This design was run with modified .lib files in place of the original ASAP7 PDK's. Gate delays, capacitances and power were changed (see the excerpt below), so these are not the results of the original ASAP7. The PDK's .lef, .gds and wire RC files are unchanged.

$ cat src/rtl/dtype_seq_gen_n_if.sv
// Control and result bus between the button-memory front end and the sequence generator.
// The master drives mode/run/step/load; the generator (slave) returns the sequence and status.
interface dtype_seq_gen_n_if #(
    parameter int WIDTH = 4
);
    logic [1:0]       mode;
    logic             run;
    logic             step;
    logic             load;
    logic [WIDTH-1:0] load_value;
    logic [WIDTH-1:0] result;
    logic             tick;
    logic             wrap;
    logic             running;

    modport master (
        output mode, run, step, load, load_value,
        input  result, tick, wrap, running
    );

    modport slave (
        input  mode, run, step, load, load_value,
        output result, tick, wrap, running
    );
endinterface

$ cat src/rtl/dtype_seq_gen_n.sv
// WIDTH-bit sequence generator (binary up/down, Johnson, Gray) advanced by a prescaled
// tick while running or by a single step while stopped; start value is loadable.
module dtype_seq_gen_n #(
    parameter int WIDTH = 4,
    parameter int DIV   = 25000000,
    parameter int DIV_W = 25
) (
    input  logic             clk,
    input  logic             reset,
    dtype_seq_gen_n_if.slave bus
);
    typedef enum logic {
        ST_STOPPED = 1'b0,
        ST_RUNNING = 1'b1
    } state_t;

    localparam logic [DIV_W-1:0] PRESC_LAST = DIV_W'(DIV - 1);
    localparam logic [DIV_W-1:0] PRESC_ONE  = DIV_W'(1);
    localparam logic [WIDTH-1:0] CNT_ONE    = WIDTH'(1);

    state_t             r_state;
    state_t             w_state_next;
    logic [DIV_W-1:0]   r_presc;
    logic [WIDTH-1:0]   r_cnt;
    logic [WIDTH-1:0]   r_result;
    logic               r_tick;
    logic               r_wrap;
    logic               w_tick_evt;
    logic               w_advance;
    logic [WIDTH-1:0]   w_cnt_next;
    logic [WIDTH-1:0]   w_johnson;
    logic [WIDTH-1:0]   w_gray;
    logic               w_wrap_next;

    always_ff @(posedge clk) begin
        if (reset) begin
            r_state <= ST_STOPPED;
        end else begin
            r_state <= w_state_next;
        end
    end

    // A tick in the same cycle run drops still advances; the stop takes effect afterwards.
    always_comb begin
        w_state_next = r_state;
        w_tick_evt   = 1'b0;
        w_advance    = 1'b0;
        case (r_state)
            ST_STOPPED: begin
                w_advance = bus.step;
                if (bus.run) begin
                    w_state_next = ST_RUNNING;
                end
            end
            ST_RUNNING: begin
                w_tick_evt = (r_presc == PRESC_LAST);
                w_advance  = w_tick_evt;
                if (!bus.run) begin
                    w_state_next = ST_STOPPED;
                end
            end
            default: w_state_next = ST_STOPPED;
        endcase
    end

    always_ff @(posedge clk) begin
        if (reset) begin
            r_presc <= '0;
        end else if (bus.load || r_state != ST_RUNNING || w_state_next != ST_RUNNING) begin
            r_presc <= '0;
        end else if (w_tick_evt) begin
            r_presc <= '0;
        end else begin
            r_presc <= r_presc + PRESC_ONE;
        end
    end

    assign w_johnson = {r_cnt[WIDTH-2:0], ~r_cnt[WIDTH-1]};

    always_comb begin
        w_cnt_next  = r_cnt;
        w_wrap_next = 1'b0;
        if (bus.load) begin
            w_cnt_next = bus.load_value;
        end else if (w_advance) begin
            case (bus.mode)
                2'b01: begin
                    w_cnt_next  = r_cnt - CNT_ONE;
                    w_wrap_next = ~|r_cnt;
                end
                2'b10: begin
                    w_cnt_next  = w_johnson;
                    w_wrap_next = ~|w_johnson;
                end
                default: begin
                    w_cnt_next  = r_cnt + CNT_ONE;
                    w_wrap_next = &r_cnt;
                end
            endcase
        end
    end

    // Gray output is recoded from the next count so a mode change shows up one cycle later.
    generate
        for (genvar gi = 0; gi < WIDTH - 1; gi++) begin : g_gray
            assign w_gray[gi] = w_cnt_next[gi] ^ w_cnt_next[gi+1];
        end
    endgenerate
    assign w_gray[WIDTH-1] = w_cnt_next[WIDTH-1];

    always_ff @(posedge clk) begin
        if (reset) begin
            r_cnt    <= '0;
            r_result <= '0;
            r_tick   <= 1'b0;
            r_wrap   <= 1'b0;
        end else begin
            r_cnt    <= w_cnt_next;
            r_result <= (bus.mode == 2'b11) ? w_gray : w_cnt_next;
            r_tick   <= w_tick_evt;
            r_wrap   <= w_wrap_next;
        end
    end

    assign bus.result  = r_result;
    assign bus.tick    = r_tick;
    assign bus.wrap    = r_wrap;
    assign bus.running = (r_state == ST_RUNNING);

endmodule

$ cat src/flat_wrapper.sv
// flat-port wrapper written by rule: the top's interface ports become plain ports
module dtype_seq_gen_n_flat 
#(
    parameter int WIDTH = 4,
    parameter int DIV   = 25000000,
    parameter int DIV_W = 25
)
  (clk, reset, bus_mode, bus_run, bus_step, bus_load, bus_load_value, bus_result, bus_tick, bus_wrap, bus_running);
  dtype_seq_gen_n_if #(.WIDTH(WIDTH)) bus_i ();
  input  logic clk;
  input  logic reset;
  input wire logic [$bits(bus_i.mode)-1:0] bus_mode;
  input wire logic [$bits(bus_i.run)-1:0] bus_run;
  input wire logic [$bits(bus_i.step)-1:0] bus_step;
  input wire logic [$bits(bus_i.load)-1:0] bus_load;
  input wire logic [$bits(bus_i.load_value)-1:0] bus_load_value;
  output wire logic [$bits(bus_i.result)-1:0] bus_result;
  output wire logic [$bits(bus_i.tick)-1:0] bus_tick;
  output wire logic [$bits(bus_i.wrap)-1:0] bus_wrap;
  output wire logic [$bits(bus_i.running)-1:0] bus_running;
  assign bus_i.mode = bus_mode;
  assign bus_i.run = bus_run;
  assign bus_i.step = bus_step;
  assign bus_i.load = bus_load;
  assign bus_i.load_value = bus_load_value;
  assign bus_result = bus_i.result;
  assign bus_tick = bus_i.tick;
  assign bus_wrap = bus_i.wrap;
  assign bus_running = bus_i.running;
  dtype_seq_gen_n #(.WIDTH(WIDTH), .DIV(DIV), .DIV_W(DIV_W)) u_core (.clk(clk), .reset(reset), .bus(bus_i));
endmodule
$ cat config.mk
export PLATFORM = asap7
export DESIGN_NAME = dtype_seq_gen_n_flat
export DESIGN_NICKNAME = d
export VERILOG_FILES = /design/src/rtl/dtype_seq_gen_n_if.sv /design/src/rtl/dtype_seq_gen_n.sv /design/src/flat_wrapper.sv
export SDC_FILE = /design/constraint.sdc
export NUM_CORES = 1
export LEC_CHECK = 0
export BUFFER_PORTS_ARGS = -buffer_cell BUFx2_ASAP7_75t_R
export CORE_UTILIZATION = 30
export CORNER = TC
export DETAILED_ROUTE_END_ITERATION = 6
export HOLD_SLACK_MARGIN = 8.0
export PLACE_DENSITY = 0.53
export SLEW_MARGIN = 20
export SYNTH_ARGS = -nofsm -noshare
export SYNTH_HDL_FRONTEND = slang
export SYNTH_SLANG_ARGS = --single-unit
export TC_NLDM_LIB_FILES = /design/modified/asap7sc7p5t_AO_RVT_TT_nldm_211120.lib /design/modified/asap7sc7p5t_INVBUF_RVT_TT_nldm_220122.lib /design/modified/asap7sc7p5t_OA_RVT_TT_nldm_211120.lib /design/modified/asap7sc7p5t_SIMPLE_RVT_TT_nldm_211120.lib /design/modified/asap7sc7p5t_SEQ_RVT_TT_nldm_220123.lib
$ cat constraint.sdc
# times in ps, capacitances in fF
create_clock -name clk -period 300 [get_ports clk]
set_input_delay 60 -clock clk [delete_from_list [all_inputs] [get_ports clk]]
set_output_delay 60 -clock clk [all_outputs]
set_load 0.5 [all_outputs]
$ cat asap7_excerpts/config.mk
# Excerpt of asap7/config.mk
# A value set with ?= is a default, which the design's own settings replace.
export DONT_USE_CELLS          = *x1p*_ASAP7* *xp*_ASAP7*
export DONT_USE_CELLS          += SDF* ICG*
export IO_PLACER_H             ?= M4
export IO_PLACER_V             ?= M5
export PLACE_DENSITY ?= 0.60
export MIN_ROUTING_LAYER       ?= M2
export MIN_CLK_ROUTING_LAYER   ?= M4
export MAX_ROUTING_LAYER       ?= M7
$ cat asap7_excerpts/tech.lef
# Excerpt of asap7/lef/asap7_tech_1x_201209.lef
LAYER M2
  TYPE ROUTING ;
  DIRECTION HORIZONTAL ;
  WIDTH 0.018 ;
  PITCH 0.045 0.036 ;
END M2
LAYER M3
  TYPE ROUTING ;
  DIRECTION VERTICAL ;
  PITCH 0.036 ;
  WIDTH 0.018 ;
END M3
LAYER M4
  TYPE ROUTING ;
  DIRECTION HORIZONTAL ;
  PITCH 0.048 ;
  WIDTH 0.024 ;
END M4
LAYER M5
  TYPE ROUTING ;
  DIRECTION VERTICAL ;
  PITCH 0.048 ;
  WIDTH 0.024 ;
END M5
LAYER M6
  TYPE ROUTING ;
  DIRECTION HORIZONTAL ;
  PITCH 0.064 ;
  WIDTH 0.032 ;
END M6
LAYER M7
  TYPE ROUTING ;
  DIRECTION VERTICAL ;
  PITCH 0.064 ;
  WIDTH 0.032 ;
  TYPE ROUTING ;
  DIRECTION VERTICAL ;
END M7
# Excerpt of asap7/lef/asap7sc7p5t_28_R_1x_220121a.lef
SITE asap7sc7p5t
  CLASS CORE ;
  SIZE 0.054 BY 0.270 ;
END asap7sc7p5t
$ cat asap7_excerpts/setRC.tcl
# Excerpt of asap7/setRC.tcl
# Resistance in kohm and capacitance in fF, per um of wire. Final timing uses extracted values instead.
set_layer_rc -layer M2 -resistance 4.62311E-02 -capacitance 1.84542E-01
set_layer_rc -layer M3 -resistance 3.63251E-02 -capacitance 1.53955E-01
set_layer_rc -layer M4 -resistance 2.03083E-02 -capacitance 1.89434E-01
set_layer_rc -layer M5 -resistance 1.93005E-02 -capacitance 1.71593E-01
set_layer_rc -layer M6 -resistance 1.18619E-02 -capacitance 1.76146E-01
set_layer_rc -layer M7 -resistance 1.25311E-02 -capacitance 1.47030E-01
set_wire_rc -signal -resistance 3.23151E-02 -capacitance 1.73323E-01
set_wire_rc -clock -resistance 5.13971E-02 -capacitance 1.44549E-01
$ cat asap7_excerpts/modified/cells.lib
/* modified .lib: these are not the original PDK's values */
/* Excerpt of the modified library that the flow read. Cells: for some kinds of gate, the type with
   the most instances after synthesis of the first run. It also covers part of the worst setup path
   after synthesis of the first run. Delay tables are given for some arcs of that path, cut to the
   rows and columns near its slews and loads. Further tables are examples, with their first few
   index points only. All files have the units and conditions of the first. Everything else is left
   out. */
/* /design/modified/asap7sc7p5t_AO_RVT_TT_nldm_211120.lib (modified) */
library (asap7sc7p5t_AO_RVT_TT_nldm_211120) {
  delay_model : table_lookup;
  capacitive_load_unit (1,ff);
  leakage_power_unit : "1pW";
  time_unit : "1ps";
  voltage_unit : "1V";
  input_threshold_pct_fall : 50;
  input_threshold_pct_rise : 50;
  nom_voltage : 0.7;
  output_threshold_pct_fall : 50;
  output_threshold_pct_rise : 50;
  slew_lower_threshold_pct_fall : 10;
  slew_lower_threshold_pct_rise : 10;
  slew_upper_threshold_pct_fall : 90;
  slew_upper_threshold_pct_rise : 90;
  lu_table_template (delay_template_7x7_x1) {
    variable_1 : input_net_transition;
    variable_2 : total_output_net_capacitance;
  }
  cell (AO21x1_ASAP7_75t_R) {
    area : 0.08748;
    leakage_power () {
      value : 161.373;
    }
    pin (Y) {
      direction : output;
      function : "(A1 * A2) + (B)";
      timing () {
        related_pin : "A1";
        timing_sense : positive_unate;
        timing_type : combinational;
        cell_rise (delay_template_7x7_x1) {
          index_1 ("5, 10");
          index_2 ("0.72, 1.44");
          values ( \
            "8.58254, 10.2671", \
            "9.15282, 10.8365" \
          );
        }
      }
    }
    pin (A1) {
      direction : input;
      capacitance : 0.66167;
    }
    pin (A2) {
      direction : input;
      capacitance : 0.678324;
    }
    pin (B) {
      direction : input;
      capacitance : 0.679177;
    }
  }
}
/* /design/modified/asap7sc7p5t_INVBUF_RVT_TT_nldm_220122.lib (modified) */
library (asap7sc7p5t_INVBUF_RVT_TT_nldm_211120) {
  lu_table_template (delay_template_7x7_x1) {
    variable_1 : input_net_transition;
    variable_2 : total_output_net_capacitance;
  }
  cell (BUFx2_ASAP7_75t_R) {
    area : 0.0729;
    leakage_power () {
      value : 190.996;
    }
    pin (Y) {
      direction : output;
      function : "A";
    }
    pin (A) {
      direction : input;
      capacitance : 0.480851;
    }
  }
  cell (BUFx3_ASAP7_75t_R) {
    area : 0.08748;
    pin (Y) {
      direction : output;
      function : "A";
      timing () {
        related_pin : "A";
        timing_sense : positive_unate;
        timing_type : combinational;
        cell_fall (delay_template_7x7_x1) {
          index_1 ("5, 10");
          index_2 ("2.88, 5.76, 11.52");
          values ( \
            "14.716, 17.6478, 22.8348", \
            "16.0418, 18.9724, 24.177" \
          );
        }
      }
    }
    pin (A) {
      direction : input;
      capacitance : 0.566631;
    }
  }
  cell (INVx1_ASAP7_75t_R) {
    area : 0.04374;
    leakage_power () {
      value : 73.6687;
    }
    pin (Y) {
      direction : output;
      function : "!A";
      timing () {
        related_pin : "A";
        timing_sense : negative_unate;
        timing_type : combinational;
        cell_rise (delay_template_7x7_x1) {
          index_1 ("5, 10, 20, 40");
          index_2 ("0.72, 1.44, 2.88");
          values ( \
            "6.28551, 8.95554, 14.1737", \
            "7.91642, 10.5705, 15.7547", \
            "10.5498, 13.8944, 19.2598", \
            "14.2778, 18.8357, 25.6949" \
          );
        }
      }
    }
    pin (A) {
      direction : input;
      capacitance : 0.545537;
    }
  }
}
/* /design/modified/asap7sc7p5t_OA_RVT_TT_nldm_211120.lib (modified) */
library (asap7sc7p5t_OA_RVT_TT_nldm_211120) {
  lu_table_template (delay_template_7x7_x1) {
    variable_1 : input_net_transition;
    variable_2 : total_output_net_capacitance;
  }
  cell (OAI21x1_ASAP7_75t_R) {
    area : 0.11664;
    leakage_power () {
      value : 200.322;
    }
    pin (Y) {
      direction : output;
      function : "(!A1 * !A2) + (!B)";
      timing () {
        related_pin : "A1";
        timing_sense : negative_unate;
        timing_type : combinational;
        cell_rise (delay_template_7x7_x1) {
          index_1 ("5, 10");
          index_2 ("0.72, 1.44");
          values ( \
            "7.33544, 9.35879", \
            "8.41251, 10.4562" \
          );
        }
      }
    }
    pin (A1) {
      direction : input;
      capacitance : 1.21252;
    }
    pin (A2) {
      direction : input;
      capacitance : 1.03822;
    }
    pin (B) {
      direction : input;
      capacitance : 1.36325;
    }
  }
}
/* /design/modified/asap7sc7p5t_SIMPLE_RVT_TT_nldm_211120.lib (modified) */
library (asap7sc7p5t_SIMPLE_RVT_TT_nldm_211120) {
  lu_table_template (delay_template_7x7_x1) {
    variable_1 : input_net_transition;
    variable_2 : total_output_net_capacitance;
  }
  power_lut_template (power_template_7x7_x1) {
    variable_1 : input_transition_time;
    variable_2 : total_output_net_capacitance;
  }
  cell (AND2x2_ASAP7_75t_R) {
    area : 0.08748;
    pin (Y) {
      direction : output;
      function : "(A * B)";
      timing () {
        related_pin : "A";
        timing_sense : positive_unate;
        timing_type : combinational;
        cell_rise (delay_template_7x7_x1) {
          index_1 ("10, 20, 40");
          index_2 ("5.76, 11.52, 23.04");
          values ( \
            "21.5337, 29.7482, 45.8117", \
            "23.1499, 31.3711, 47.4363", \
            "25.9412, 34.1875, 50.2573" \
          );
        }
      }
    }
    pin (A) {
      direction : input;
      capacitance : 0.570325;
    }
    pin (B) {
      direction : input;
      capacitance : 0.62106;
    }
  }
  cell (AND3x1_ASAP7_75t_R) {
    area : 0.08748;
    leakage_power () {
      value : 175.322;
    }
    pin (Y) {
      direction : output;
      function : "(A * B * C)";
      timing () {
        related_pin : "B";
        timing_sense : positive_unate;
        timing_type : combinational;
        cell_rise (delay_template_7x7_x1) {
          index_1 ("20, 40");
          index_2 ("2.88, 5.76, 11.52");
          values ( \
            "25.5662, 33.8364, 49.8476", \
            "28.4498, 36.7697, 52.7875" \
          );
        }
      }
      internal_power () {
        related_pin : "C";
        rise_power (power_template_7x7_x1) {
          index_1 ("5, 10");
          index_2 ("0.72, 1.44");
          values ( \
            "0.0769198, 0.0802752", \
            "0.0743904, 0.077592" \
          );
        }
      }
    }
    pin (A) {
      direction : input;
      capacitance : 0.695911;
    }
    pin (B) {
      direction : input;
      capacitance : 0.652558;
    }
    pin (C) {
      direction : input;
      capacitance : 0.651702;
    }
  }
  cell (AND3x2_ASAP7_75t_R) {
    area : 0.10206;
    pin (Y) {
      direction : output;
      function : "(A * B * C)";
      timing () {
        related_pin : "A";
        timing_sense : positive_unate;
        timing_type : combinational;
        cell_rise (delay_template_7x7_x1) {
          index_1 ("10, 20");
          index_2 ("1.44, 2.88");
          values ( \
            "19.7558, 22.7938", \
            "21.7496, 24.6965" \
          );
        }
      }
    }
    pin (A) {
      direction : input;
      capacitance : 0.69674;
    }
    pin (B) {
      direction : input;
      capacitance : 0.64995;
    }
    pin (C) {
      direction : input;
      capacitance : 0.689255;
    }
  }
  cell (NAND2x1_ASAP7_75t_R) {
    area : 0.08748;
    leakage_power () {
      value : 152.363;
    }
    pin (Y) {
      direction : output;
      function : "(!A) + (!B)";
      timing () {
        related_pin : "A";
        timing_sense : negative_unate;
        timing_type : combinational;
        cell_rise (delay_template_7x7_x1) {
          index_1 ("5, 10");
          index_2 ("0.72, 1.44, 2.88");
          values ( \
            "9.13185, 11.7403, 16.8281", \
            "10.6414, 13.3355, 18.4063" \
          );
        }
      }
      internal_power () {
        related_pin : "B";
        rise_power (power_template_7x7_x1) {
          index_1 ("5, 10");
          index_2 ("0.72, 1.44, 2.88");
          values ( \
            "0.143482, 0.14919, 0.153813", \
            "0.137838, 0.142309, 0.147482" \
          );
        }
      }
    }
    pin (A) {
      direction : input;
      capacitance : 0.841656;
    }
    pin (B) {
      direction : input;
      capacitance : 0.841781;
    }
  }
  cell (NOR2x1_ASAP7_75t_R) {
    area : 0.08748;
    leakage_power () {
      value : 155.919;
    }
    pin (Y) {
      direction : output;
      function : "(!A * !B)";
      timing () {
        related_pin : "A";
        timing_sense : negative_unate;
        timing_type : combinational;
        cell_rise (delay_template_7x7_x1) {
          index_1 ("5, 10, 20");
          index_2 ("0.72, 1.44, 2.88");
          values ( \
            "6.7422, 8.78036, 12.7955", \
            "7.83449, 9.88874, 13.9248", \
            "9.56874, 11.8546, 15.9123" \
          );
        }
      }
    }
    pin (A) {
      direction : input;
      capacitance : 1.29175;
    }
    pin (B) {
      direction : input;
      capacitance : 1.31216;
    }
  }
  cell (OR3x1_ASAP7_75t_R) {
    area : 0.08748;
    leakage_power () {
      value : 176.828;
    }
    pin (Y) {
      direction : output;
      function : "(A) + (B) + (C)";
      timing () {
        related_pin : "A";
        timing_sense : positive_unate;
        timing_type : combinational;
        cell_rise (delay_template_7x7_x1) {
          index_1 ("5, 10");
          index_2 ("0.72, 1.44, 2.88");
          values ( \
            "7.31759, 9.00075, 12.1994", \
            "8.23922, 9.9192, 13.1229" \
          );
        }
      }
    }
    pin (A) {
      direction : input;
      capacitance : 0.615169;
    }
    pin (B) {
      direction : input;
      capacitance : 0.575184;
    }
    pin (C) {
      direction : input;
      capacitance : 0.575482;
    }
  }
  cell (XOR2x2_ASAP7_75t_R) {
    area : 0.16038;
    leakage_power () {
      value : 399.623;
    }
    pin (Y) {
      direction : output;
      function : "(A * !B) + (!A * B)";
      timing () {
        related_pin : "A";
        timing_sense : positive_unate;
        timing_type : combinational;
        when : "!B";
        cell_rise (delay_template_7x7_x1) {
          index_1 ("5, 10");
          index_2 ("1.44, 2.88");
          values ( \
            "15.0063, 17.5513", \
            "15.7921, 18.3354" \
          );
        }
      }
    }
    pin (A) {
      direction : input;
      capacitance : 0.95767;
    }
    pin (B) {
      direction : input;
      capacitance : 1.01091;
    }
  }
}
/* /design/modified/asap7sc7p5t_SEQ_RVT_TT_nldm_220123.lib (modified) */
library (asap7sc7p5t_SEQ_RVT_TT_nldm_220123) {
  lu_table_template (delay_template_7x7) {
    variable_1 : input_net_transition;
    variable_2 : total_output_net_capacitance;
  }
  power_lut_template (passive_power_template_7x1) {
    variable_1 : input_transition_time;
  }
  cell (DFFHQNx1_ASAP7_75t_R) {
    area : 0.2916;
    leakage_power () {
      value : 512.314;
    }
    pin (QN) {
      direction : output;
      function : "IQN";
      timing () {
        related_pin : "CLK";
        timing_sense : non_unate;
        timing_type : rising_edge;
        cell_rise (delay_template_7x7) {
          index_1 ("5, 10");
          index_2 ("0.72, 1.44");
          values ( \
            "36.5708, 40.3716", \
            "37.9168, 41.722" \
          );
        }
      }
    }
    pin (CLK) {
      direction : input;
      capacitance : 0.43201;
      internal_power () {
        when : "(!D * !QN)";
        fall_power (passive_power_template_7x1) {
          index_1 ("5, 10, 20");
          values ( \
            "0.487761, 0.484844, 0.47983" \
          );
        }
      }
    }
    pin (D) {
      direction : input;
      capacitance : 0.508528;
    }
    ff (IQN,IQNN) {
      clocked_on : "CLK";
      next_state : "!D";
    }
  }
}
(results with the modified .lib)
; ---- Use of the excerpt's cells after synthesis of the first run
[synth_cell_usage]
columns = cell_type, count, total_area_um2
row1 = DFFHQNx1, 35, 10.206
row2 = AND3x1, 26, 2.274
row3 = NAND2x1, 23, 2.012
row4 = INVx1, 18, 0.787
row5 = OR3x1, 13, 1.137
row6 = AND2x2, 11, 0.962
row7 = OAI21x1, 10, 1.166
row8 = BUFx2, 8, 0.583
row9 = XOR2x2, 7, 1.123
row10 = AO21x1, 5, 0.437
row11 = NOR2x1, 4, 0.350
row12 = BUFx3, 3, 0.262
row13 = AND3x2, 2, 0.204
row14 = types not in the excerpt (19), 52, 6.109
row15 = total, 217, 27.615

; ---- Cell delays on the worst setup path before layout of the first run
; OpenSTA, ideal clock, no wires.
[synth_path_start]
path_kind = in2reg
input_arrival_ps = 60.0
[synth_arcs]
columns = cell_type, pins, edge_in_out, input_slew_ps, load_fF, cell_delay_ps, out_arrival_ps
row1 = BUFx3, A to Y, fall to fall, 0.0, 4.88, 15.4, 75.4
row2 = INVx1, A to Y, fall to rise, 12.2, 0.92, 9.3, 84.7
row3 = BUFx2, A to Y, rise to rise, 10.9, 7.27, 24.7, 109.4
row4 = AND3x1, B to Y, rise to rise, 27.6, 4.70, 31.9, 141.3
row5 = AND2x2, A to Y, rise to rise, 32.4, 6.74, 26.3, 167.6
row6 = BUFx3, A to Y, rise to rise, 24.3, 7.21, 23.5, 191.0
row7 = AND3x2, A to Y, rise to rise, 19.8, 0.51, 19.8, 210.8
[synth_path_end]
arrival_time_ps = 210.8
required_ps = 288.1
slack_ps = 77.2

(results with the modified .lib)
==> summary.md, run 1 <==
| Metric | Value |
|---|---|
| # Max-Cap Violations | 0 |
| Reg2Reg Depth | 7 |
| Pwr Density | 8748 mW/mm^2 |
| Crit path time final | 234.6 ps |
| Cells after DPL | 294 |
| Yosys warnings | 1 |
| Worst Hold Slack | 27.96 ps |
| CTS tree | done |
| Post-DP HPWL | 341.8 um |
| Post-Layout Cell Count | 302 |
| FFs w/ async S/R, synth | 0 |
| Area Overhead vs Synth | 13.83% |
| Worst clock skew | 4.698 ps |
| Crit-path leading delay family | simple AND/OR/NAND/NOR gates |
| Post-synthesis register bit count | 35 |
| P_int | 201.2 uW |
| Worst path slowest cell | DFFHQNx1 |
| Nets | 242 |
| Global-route wire length before repair | 781 um |
| Ant diodes | 0 |
| Die footprint | 134.4 sq um |
| DR pass1 iterations | 2 |
| Post-CTS Resized | 0 |
| Insertion delay to the later sink of the worst-skew pair | 41 ps |
| Total design power | 275.0 uW |
| Sw frac | 0.2682 |
| Sequential share of power | 0.452 |
| Hold depth | 2 |
| H-tree Lvls | 2 |
| Sequential fraction of the synthesis area | 0.3696 |
| CP bufs+invs | 0 |
| CP Cell Sequence | OR5x1 > OR5x1 > OR3x1 > OR2x2 > OR3x1 > XOR2x2 > AND2x4 |
| DIE WIDTH | 11.59 um |
| Yosys top cell by area | DFFHQNx1 |
| Peak supply drop | 0.002197 V |
| Top_reg_cell synth | DFFHQNx1 |
| Gpl congestion | 0.5110 |
| Power share of the clock group | 0.431 |
| Status | finished, final reports clean |
| DRC | 0 |
| Gate Count Post-Synth | 217 |
| Critical Path Sink Type | flop |
| Std-Cell Rows | 35 |
| WP depth | 7 |
| DR vias/cell | 6.252 |
| Final slew viol count | 0 |
| Post-Place Setup Slack | 53.04 ps |
| Cell with the most instances after synthesis | DFFHQNx1 |
| Final hold vios | 0 |
| Worst Tran Pin Value | 80.25 ps |
| IO Count | 18 |
| Startpoint Class | flop |
| Top cells by area, synth | DFFHQNx1, AND3x1, NAND2x1 |
| Post-route setup TNS | 0 ps |
| Critical Path AT | 267 ps |
| DRT Wirelength | 469 um |
| Synthesized cell area | 27.62 sq um |
| CTS buffer count | 5 |
| PortBufs | 17 |
| Synth top cells by count | DFFHQNx1, AND3x1, NAND2x1 |
| LEAKAGE | 0.04666 uW |
| Setup CP Type | flop to flop |
| Vias in the first global route | 1753 |
| Syn_area_per_cell | 0.1273 sq um |
| Fmax achieved | 4.262 GHz |
| Syn_nets | 228 |
| Hold crit path type | primary input to flop |
| Clock sinks | 35 |
| Sw power | 73.75 uW |
| Top cell type's share of synthesized area | 0.3696 |
| Cell variety after synth | 32 |
| Number of nets with antenna violations after routing | 0 |
| CTS Hold Buffers Added | 0 |
| Logic pwr share | 0.117 |
| Max_slew headroom | 0.7492 |
| Via count | 1888 |
| Core Area | 90.32 sq um |
| Root buf cell | BUFx2 |
| Setup WS post-layout | 65.38 ps |
| Total grt overflow | 0 |
| Worst Path Required | 332 ps |
| Die outline height | 11.59 um |
| WL/cell | 1.553 um |
| Crit-path max cell delay | 56 ps |
| Filler cells | 440 |
| Overall Global Routing Usage | 0.04408 |
| Largest net degree at the start of global routing | 20 |
| Number of setup buffers added after CTS | 0 |
| RSZ-0062 raised after global routing | false |
| Share of cells above drive strength 1 | 0.3103 |
| Initial core utilization | 0.3057 |
| Initial DRC Count | 74 |
| Final setup fails | 0 |
| Tcrit/Tclk final | 0.7821 |
| CP max FO | 7 |
| Reg clk slew, reported paths | 27 ps |
| Max Buffers Root-to-Sink | 2 |
==> final cells by class <==
class | count | area, sq um | share of cell area
multi-input cells | 151 | 15.48 | 0.4926
flip-flops and latches | 35 | 10.21 | 0.3247
well taps | 70 | 2.041 | 0.06494
repair buffers | 19 | 1.414 | 0.04499
clock buffers | 7 | 1.239 | 0.03942
inverters | 19 | 0.9331 | 0.02968
clock inverters | 1 | 0.1166 | 0.003711
==> through the flow <==
| stage | cell area, sq um | util |
|---|---|---|
| final | 31.43 | 0.3480 |
| after floorplan | 27.61 | - |
| after global placement | 30.08 | 0.3330 |
| after detailed placement | 30.08 | 0.3330 |
| after global routing | 31.43 | 0.3480 |
| after CTS | 31.43 | 0.3480 |
==> kinds of logic after synthesis <==
logic type	synth area share
AO/OA/AOI/OAI	0.1589
XOR/XNOR	0.05227
buffers and inverters	0.06969
flip-flops	0.3696
AND/OR/NAND/NOR	0.3495
==> state kept, by name, indices dropped and copies added, names as in the netlist <==
register,count
u_core.r_presc,25
u_core.bus.result,4
u_core.r_cnt,3
u_core.bus.running,1
u_core.bus.tick,1
u_core.bus.wrap,1
==> cells in the final DEF, fill, tap and decap left out, types with 5 or more instances in the layout <==
cell type  count
AND3x1        26
OR3x1         13
DFFHQNx1      35
AO21x1         5
INVx1         18
OR4x1          8
AND2x2        11
OR2x2          6
OA21x2         7
OAI21x1       10
BUFx2         22
NAND2x1       23
OA211x2        7
XOR2x2         7
==> worst register-to-register path: stages, from the launching register on <==
cell,delay [ps]
DFFHQNx1,56
OR5x1,31
OR5x1,40
OR3x1,25
OR2x2,18
OR3x1,22
XOR2x2,24
AND2x4,12
==> per-layer routing <==
layer,part of all wire,track usage,vias up,wire length [um]
M3,0.46,0.08113,67,217
M6,0,0,0,0
M2,0.44,0.1013,1019,208
M7,0,0,-,0
M4,0.049,0.01419,18,23
M1,-,-,784,-
M5,0.041,0.02020,0,19
==> final timing paths <==
kind                     startpoint                 end  slack (ps)
hold / removal                reset     u_core.r_cnt[0]          28
setup / recovery  u_core.r_presc[0]  u_core.r_presc[21]          65
hold reg to reg   u_core.r_presc[4]   u_core.r_presc[4]          48
setup reg to reg  u_core.r_presc[0]  u_core.r_presc[21]          65
==> power groups by stage <==
stage	registers [uW]	clock network (uW)	logic (uW)
2_1_floorplan	125	0	30.0
4_1_cts	124	121	32.2
3_3_place_gp	130	0	32.3
6_report	124	119	32.1
5_1_grt	125	125	33.9
3_5_place_dp	129	0	32.1
(Power assumes the default switching activity.)
==> run 2, diff against run 1 <==
Clock period 300 ps to 240 ps, I/O delays scaled along.
(results with the modified .lib)
==> run 2 against run 1 <==
Compared with the run above: critical path depth unchanged; first-iteration DRC count down 47%; clock skew down 0.33 ps; hold slack worse by 14 ps; wire length up 2.8%; clock power up 24%; maximum frequency up 6.0%; utilization up 1.3 points; setup slack worse by 47 ps; sequential power up 25%; die area unchanged; largest power group unchanged; highest routed layer unchanged.
==> summary.md, run 2 (same netlist as run 1, synthesis figures left out) <==
| Metric | Value |
|---|---|
| Status | finished, final reports clean (unchanged) |
| Max_slew headroom | 0.7889 (was 0.7492) |
| Post-route setup TNS | 0 ps (unchanged) |
| Setup CP Type | flop to flop (unchanged) |
| Ant diodes | 0 (unchanged) |
| CTS tree | done (unchanged) |
| Peak supply drop | 0.002943 V (was 0.002197 V) |
| Die footprint | 134.4 sq um (unchanged) |
| Area Overhead vs Synth | 17.95% (was 13.83%) |
| PortBufs | 17 (unchanged) |
| IO Count | 18 (unchanged) |
| Clock sinks | 35 (unchanged) |
| Insertion delay to the later sink of the worst-skew pair | 41 ps (about the same) |
| Worst reg2reg startpoint | u_core.r_presc[13] (was u_core.r_presc[0]) |
| Most frequent cells in the layout | DFFHQNx1, AND3x1, NAND2x1 (unchanged) |
| # Max-Cap Violations | 0 (unchanged) |
| DR pass1 iterations | 3 (was 2) |
| Commonest non-fill, non-tap cell in the layout | DFFHQNx1 (unchanged) |
| Initial core utilization | 0.3057 (unchanged) |
| DR vias/cell | 6.029 (was 6.252) |
| CTS Hold Buffers Added | 0 (unchanged) |
| Largest net degree at the start of global routing | 20 (unchanged) |
| Sw frac | 0.2681 (was 0.2682) |
| Std-Cell Rows | 35 (unchanged) |
| Final hold vios | 0 (unchanged) |
| Final setup fails | 0 (unchanged) |
| Sequential share of power | 0.447 (was 0.452) |
| H-tree Lvls | 2 (unchanged) |
| Final slew viol count | 0 (unchanged) |
| RSZ-0062 raised after global routing | false (unchanged) |
| Setup WS post-layout | 18.75 ps (was 65.38 ps) |
| Logic pwr share | 0.125 (was 0.117) |
| Initial DRC Count | 39 (was 74) |
| Share of cells above drive strength 1 | 0.3469 (was 0.3103) |
| Tcrit/Tclk final | 0.9219 (was 0.7821) |
| Overall Global Routing Usage | 0.04595 (was 0.04408) |
| Total grt overflow | 0 (unchanged) |
| Sw power | 92.74 uW (was 73.75 uW) |
| P_int | 253.2 uW (was 201.2 uW) |
| Critical Path Sink Type | flop (unchanged) |
| Nets | 255 (was 242) |
| Crit path time final | 221.2 ps (was 234.6 ps) |
| Startpoint Class | flop (unchanged) |
| Die outline height | 11.59 um (unchanged) |
| Via count | 1899 (was 1888) |
| Largest register FFs | 25 (unchanged) |
| Reg with most FFs | u_core.r_presc (unchanged) |
| WL/cell | 1.530 um (was 1.553 um) |
| Number of setup buffers added after CTS | 0 (unchanged) |
| Worst Hold Slack | 14.19 ps (was 27.96 ps) |
| Root buf cell | BUFx2 (unchanged) |
| Post-CTS Resized | 0 (unchanged) |
| Worst clock skew | 4.368 ps (was 4.698 ps) |
| Total design power | 346.0 uW (was 275.0 uW) |
| CTS buffer count | 5 (unchanged) |
| Hold crit path type | primary input to flop (unchanged) |
| Global-route wire length before repair | 812 um (was 781 um) |
| Post-DP HPWL | 362.4 um (was 341.8 um) |
| Reg clk slew, reported paths | 29 ps (was 27 ps) |
| Worst Path Required | 272 ps (was 332 ps) |
| DIE WIDTH | 11.59 um (unchanged) |
| Fmax achieved | 4.520 GHz (was 4.262 GHz) |
| Crit path from | u_core.r_presc[13] (was u_core.r_presc[0]) |
| Critical Path AT | 253 ps (was 267 ps) |
| Post-Place Setup Slack | 24.45 ps (was 53.04 ps) |
| Pwr Density | 10620 mW/mm^2 (was 8748 mW/mm^2) |
| Gpl congestion | 0.5186 (was 0.5110) |
| Max Buffers Root-to-Sink | 2 (unchanged) |
| Vias in the first global route | 1820 (was 1753) |
| Worst Tran Pin Value | 67.55 ps (was 80.25 ps) |
| Post-Layout Cell Count | 315 (was 302) |
| CP max FO | 9 (was 7) |
| DRC | 0 (unchanged) |
| Core Area | 90.32 sq um (unchanged) |
| Power share of the clock group | 0.428 (was 0.431) |
| Worst hold start | reset (unchanged) |
| Cells after DPL | 307 (was 294) |
| LEAKAGE | 0.04974 uW (was 0.04666 uW) |
| DRT Wirelength | 482 um (was 469 um) |
| Number of nets with antenna violations after routing | 0 (unchanged) |
## run 2: cell count changes in the layout (fill, tap and decap cells not counted), sizes merged
| cell | previous run | this run |
|---|---|---|
| BUF | 26 | 39 |
## run 2: power by group through the flow
stage	Combinational [uW]	Clock, uW	Sequential (uW)
2_1_floorplan	37.5	0	157
3_3_place_gp	43.6	0	161
3_5_place_dp	43.5	0	161
4_1_cts	43.6	150	155
5_1_grt	45.7	156	155
6_report	43.4	148	155
## run 2: critical path: stages, from the launching register on
cell      delay (ps)
DFFHQNx1          52
OR3x1             21
OR4x1             26
OR4x1             25
OAI21x1           28
OA22x2            23
AND5x1            28
AO21x1             8
## run 2: per-layer routing
layer / wire [um] / track usage / vias to the layer above
M2: 225 / 0.1096 / 1027
M4: 17 / 0.01301 / 17
M5: 20 / 0.02081 / 0
M7: 0 / 0 / -
M6: 0 / 0 / 0
M1: - / - / 810
M3: 218 / 0.08273 / 45
## run 2: through the flow
step / cell area [sq um] / util
after global routing: 32.57 / 0.3606
after detailed placement: 31.22 / 0.3456
after floorplan: 27.61 / -
final: 32.57 / 0.3606
after CTS: 32.57 / 0.3606
after global placement: 31.22 / 0.3456
## run 2: worst paths after layout
| kind | endpoint | slack (ps) | cells after the start |
|---|---|---|---|
| worst max-delay path | u_core.bus.result[0] | 19 | 7 |
| worst min-delay path | u_core.r_cnt[0] | 14 | 2 |
| worst max register to register | u_core.bus.result[0] | 19 | 7 |
| worst min register to register | u_core.r_presc[16] | 48 | 2 |
## run 2: final cells by class
class | count | area [sq um]
clock inverters | 1 | 0.1166
repair buffers | 32 | 2.552
multi-input cells | 151 | 15.48
flip-flops and latches | 35 | 10.21
inverters | 19 | 0.9331
well taps | 70 | 2.041
fillers | 453 | 57.75
clock buffers | 7 | 1.239
==> run 3, diff against run 2 <==
Settings changed: PLACE_DENSITY 0.53 to 0.52.
(results with the modified .lib)
==> run 3 against run 2 <==
Compared with the run above: clock-buffer cell count is the same; combinational power is essentially flat; hold slack better by 2.3 ps; clock power hardly changed; power is 0.54% lower; utilization unchanged; clock skew increased by 0.11 ps; first-iteration DRC count fell by 23%; flip-flop and latch count stayed put; sequential power about the same; critical path depth did not move; critical endpoint unchanged; largest power group unchanged.
==> summary.md, run 3 (same netlist as run 1, synthesis figures left out) <==
| Metric | Value |
|---|---|
| Status | finished, final reports clean (unchanged) |
| Reg with most FFs | u_core.r_presc (unchanged) |
| Startpoint Class | flop (unchanged) |
| Die footprint | 134.4 sq um (unchanged) |
| Final slew viol count | 0 (unchanged) |
| Total grt overflow | 0 (unchanged) |
| Sw frac | 0.2640 (was 0.2681) |
| Clock sinks | 35 (unchanged) |
| Core Area | 90.32 sq um (unchanged) |
| Number of setup buffers added after CTS | 0 (unchanged) |
| Crit path time final | 224.4 ps (was 221.2 ps) |
| Worst clock skew | 4.478 ps (was 4.368 ps) |
| Commonest non-fill, non-tap cell in the layout | DFFHQNx1 (unchanged) |
| Area Overhead vs Synth | 17.95% (unchanged) |
| Number of nets with antenna violations after routing | 0 (unchanged) |
| Largest net degree at the start of global routing | 20 (unchanged) |
| Gpl congestion | 0.5279 (was 0.5186) |
| Hold crit path type | primary input to flop (unchanged) |
| Crit path top cell by count | OR4x1 (unchanged) |
| PortBufs | 17 (unchanged) |
| Ant diodes | 0 (unchanged) |
| P_int | 253.2 uW (about the same) |
| RSZ-0062 raised after global routing | false (unchanged) |
| Nets | 255 (unchanged) |
| CTS Hold Buffers Added | 0 (unchanged) |
| Largest register FFs | 25 (unchanged) |
| Max Buffers Root-to-Sink | 2 (unchanged) |
| Post-DP HPWL | 363.7 um (was 362.4 um) |
| Insertion delay to the later sink of the worst-skew pair | 40 ps (was 41 ps) |
| H-tree Lvls | 2 (unchanged) |
| LEAKAGE | 0.04974 uW (unchanged) |
| WL/cell | 1.505 um (was 1.530 um) |
| Post-layout util | 0.3606 (unchanged) |
| Std-Cell Rows | 35 (unchanged) |
| Worst reg2reg startpoint | u_core.r_presc[13] (unchanged) |
| CTS tree | done (unchanged) |
| Logic pwr share | 0.126 (was 0.125) |
| DIE WIDTH | 11.59 um (unchanged) |
| Worst path slowest cell | DFFHQNx1 (unchanged) |
| Crit path from | u_core.r_presc[13] (unchanged) |
| Worst Path Required | 270 ps (was 272 ps) |
| Initial core utilization | 0.3057 (unchanged) |
| Worst Tran Pin Value | 63.75 ps (was 67.55 ps) |
| Critical Path AT | 254 ps (was 253 ps) |
| Final setup fails | 0 (unchanged) |
| Share of cells above drive strength 1 | 0.3469 (unchanged) |
| Sw power | 90.83 uW (was 92.74 uW) |
| Sequential share of power | 0.449 (was 0.447) |
| Worst Hold Slack | 16.49 ps (was 14.19 ps) |
| Critical Path Sink Type | flop (unchanged) |
| # Max-Cap Violations | 0 (unchanged) |
| Reg clk slew, reported paths | 28 ps (was 29 ps) |
| Crit-path max cell delay | 52 ps (about the same) |
| Power share of the clock group | 0.425 (was 0.428) |
| Global-route wire length before repair | 798 um (was 812 um) |
| Vias in the first global route | 1815 (was 1820) |
| Via count | 1885 (was 1899) |
| DR pass1 iterations | 4 (was 3) |
| Setup CP Type | flop to flop (unchanged) |
| CP Cell Sequence | OR3x1 > OR4x1 > OR4x1 > OAI21x1 > OA22x2 > AND5x1 > AO21x1 (unchanged) |
| CP max FO | 9 (unchanged) |
| DRC | 0 (unchanged) |
| Root buf cell | BUFx2 (unchanged) |
| Pwr Density | 10560 mW/mm^2 (was 10620 mW/mm^2) |
| Post-route setup TNS | 0 ps (unchanged) |
| Worst hold start | reset (unchanged) |
| Tcrit/Tclk final | 0.9350 (was 0.9219) |
| IO Count | 18 (unchanged) |
| Overall Global Routing Usage | 0.04507 (was 0.04595) |
| Post-CTS Resized | 0 (unchanged) |
| Total design power | 344.1 uW (was 346.0 uW) |
| DRT Wirelength | 474 um (was 482 um) |
| Initial DRC Count | 30 (was 39) |
| CTS buffer count | 5 (unchanged) |
| Die outline height | 11.59 um (unchanged) |
| Most frequent cells in the layout | DFFHQNx1, AND3x1, NAND2x1 (unchanged) |
| DR vias/cell | 5.984 (was 6.029) |
| Fmax achieved | 4.456 GHz (was 4.520 GHz) |
| Max_slew headroom | 0.8008 (was 0.7889) |
| Peak supply drop | 0.003066 V (was 0.002943 V) |
| Final hold vios | 0 (unchanged) |
-- run 3: layout make-up --
cell class                      instances  area [sq um]
Clock buffer                            7         1.239
Clock inverter                          1        0.1166
Fill cell                             457         57.75
Inverter                               19        0.9331
Multi-Input combinational cell        151         15.48
Sequential cell                        35         10.21
Tap cell                               70         2.041
Timing Repair Buffer                   32         2.552
-- run 3: critical path, delay by kind of cell, from the launching register on --
kind,cells,cell delay (ps)
DFF,1,52
AOI/OAI and AO/OA,3,59
and+or+nand+nor,4,100
-- run 3: metal layers --
metal | global-route usage | wire [um]
M2 | 0.1067 | 222
M3 | 0.08067 | 214
M4 | 0.01389 | 17
M5 | 0.02081 | 20
M6 | 0 | 0
M7 | 0 | 0
-- run 3: power groups by stage --
| stage | logic [uW] | clock network, uW | registers (uW) |
|---|---|---|---|
| floorplan | 37.5 | 0 | 157 |
| global placement | 43.7 | 0 | 161 |
| detailed placement | 43.4 | 0 | 161 |
| CTS | 43.6 | 150 | 154 |
| global route | 45.8 | 155 | 155 |
| finish | 43.3 | 146 | 154 |
-- run 3: worst paths after layout --
kind	slack, ps	cells after the start	to
worst max-delay path	16	7	u_core.bus.result[0]
worst min-delay path	16	2	u_core.r_cnt[0]
worst max register to register	16	7	u_core.bus.result[0]
worst min register to register	48	2	u_core.r_presc[22]
-- run 3: through the flow --
stage	setup WS [ps]	cell area, sq um	cells
4_1_cts	16.33	32.57	315
3_3_place_gp	24.04	31.22	307
5_1_grt	8.921	32.57	315
3_5_place_dp	24.10	31.22	307
2_1_floorplan	19.04	27.61	217
6_report	15.61	32.57	315
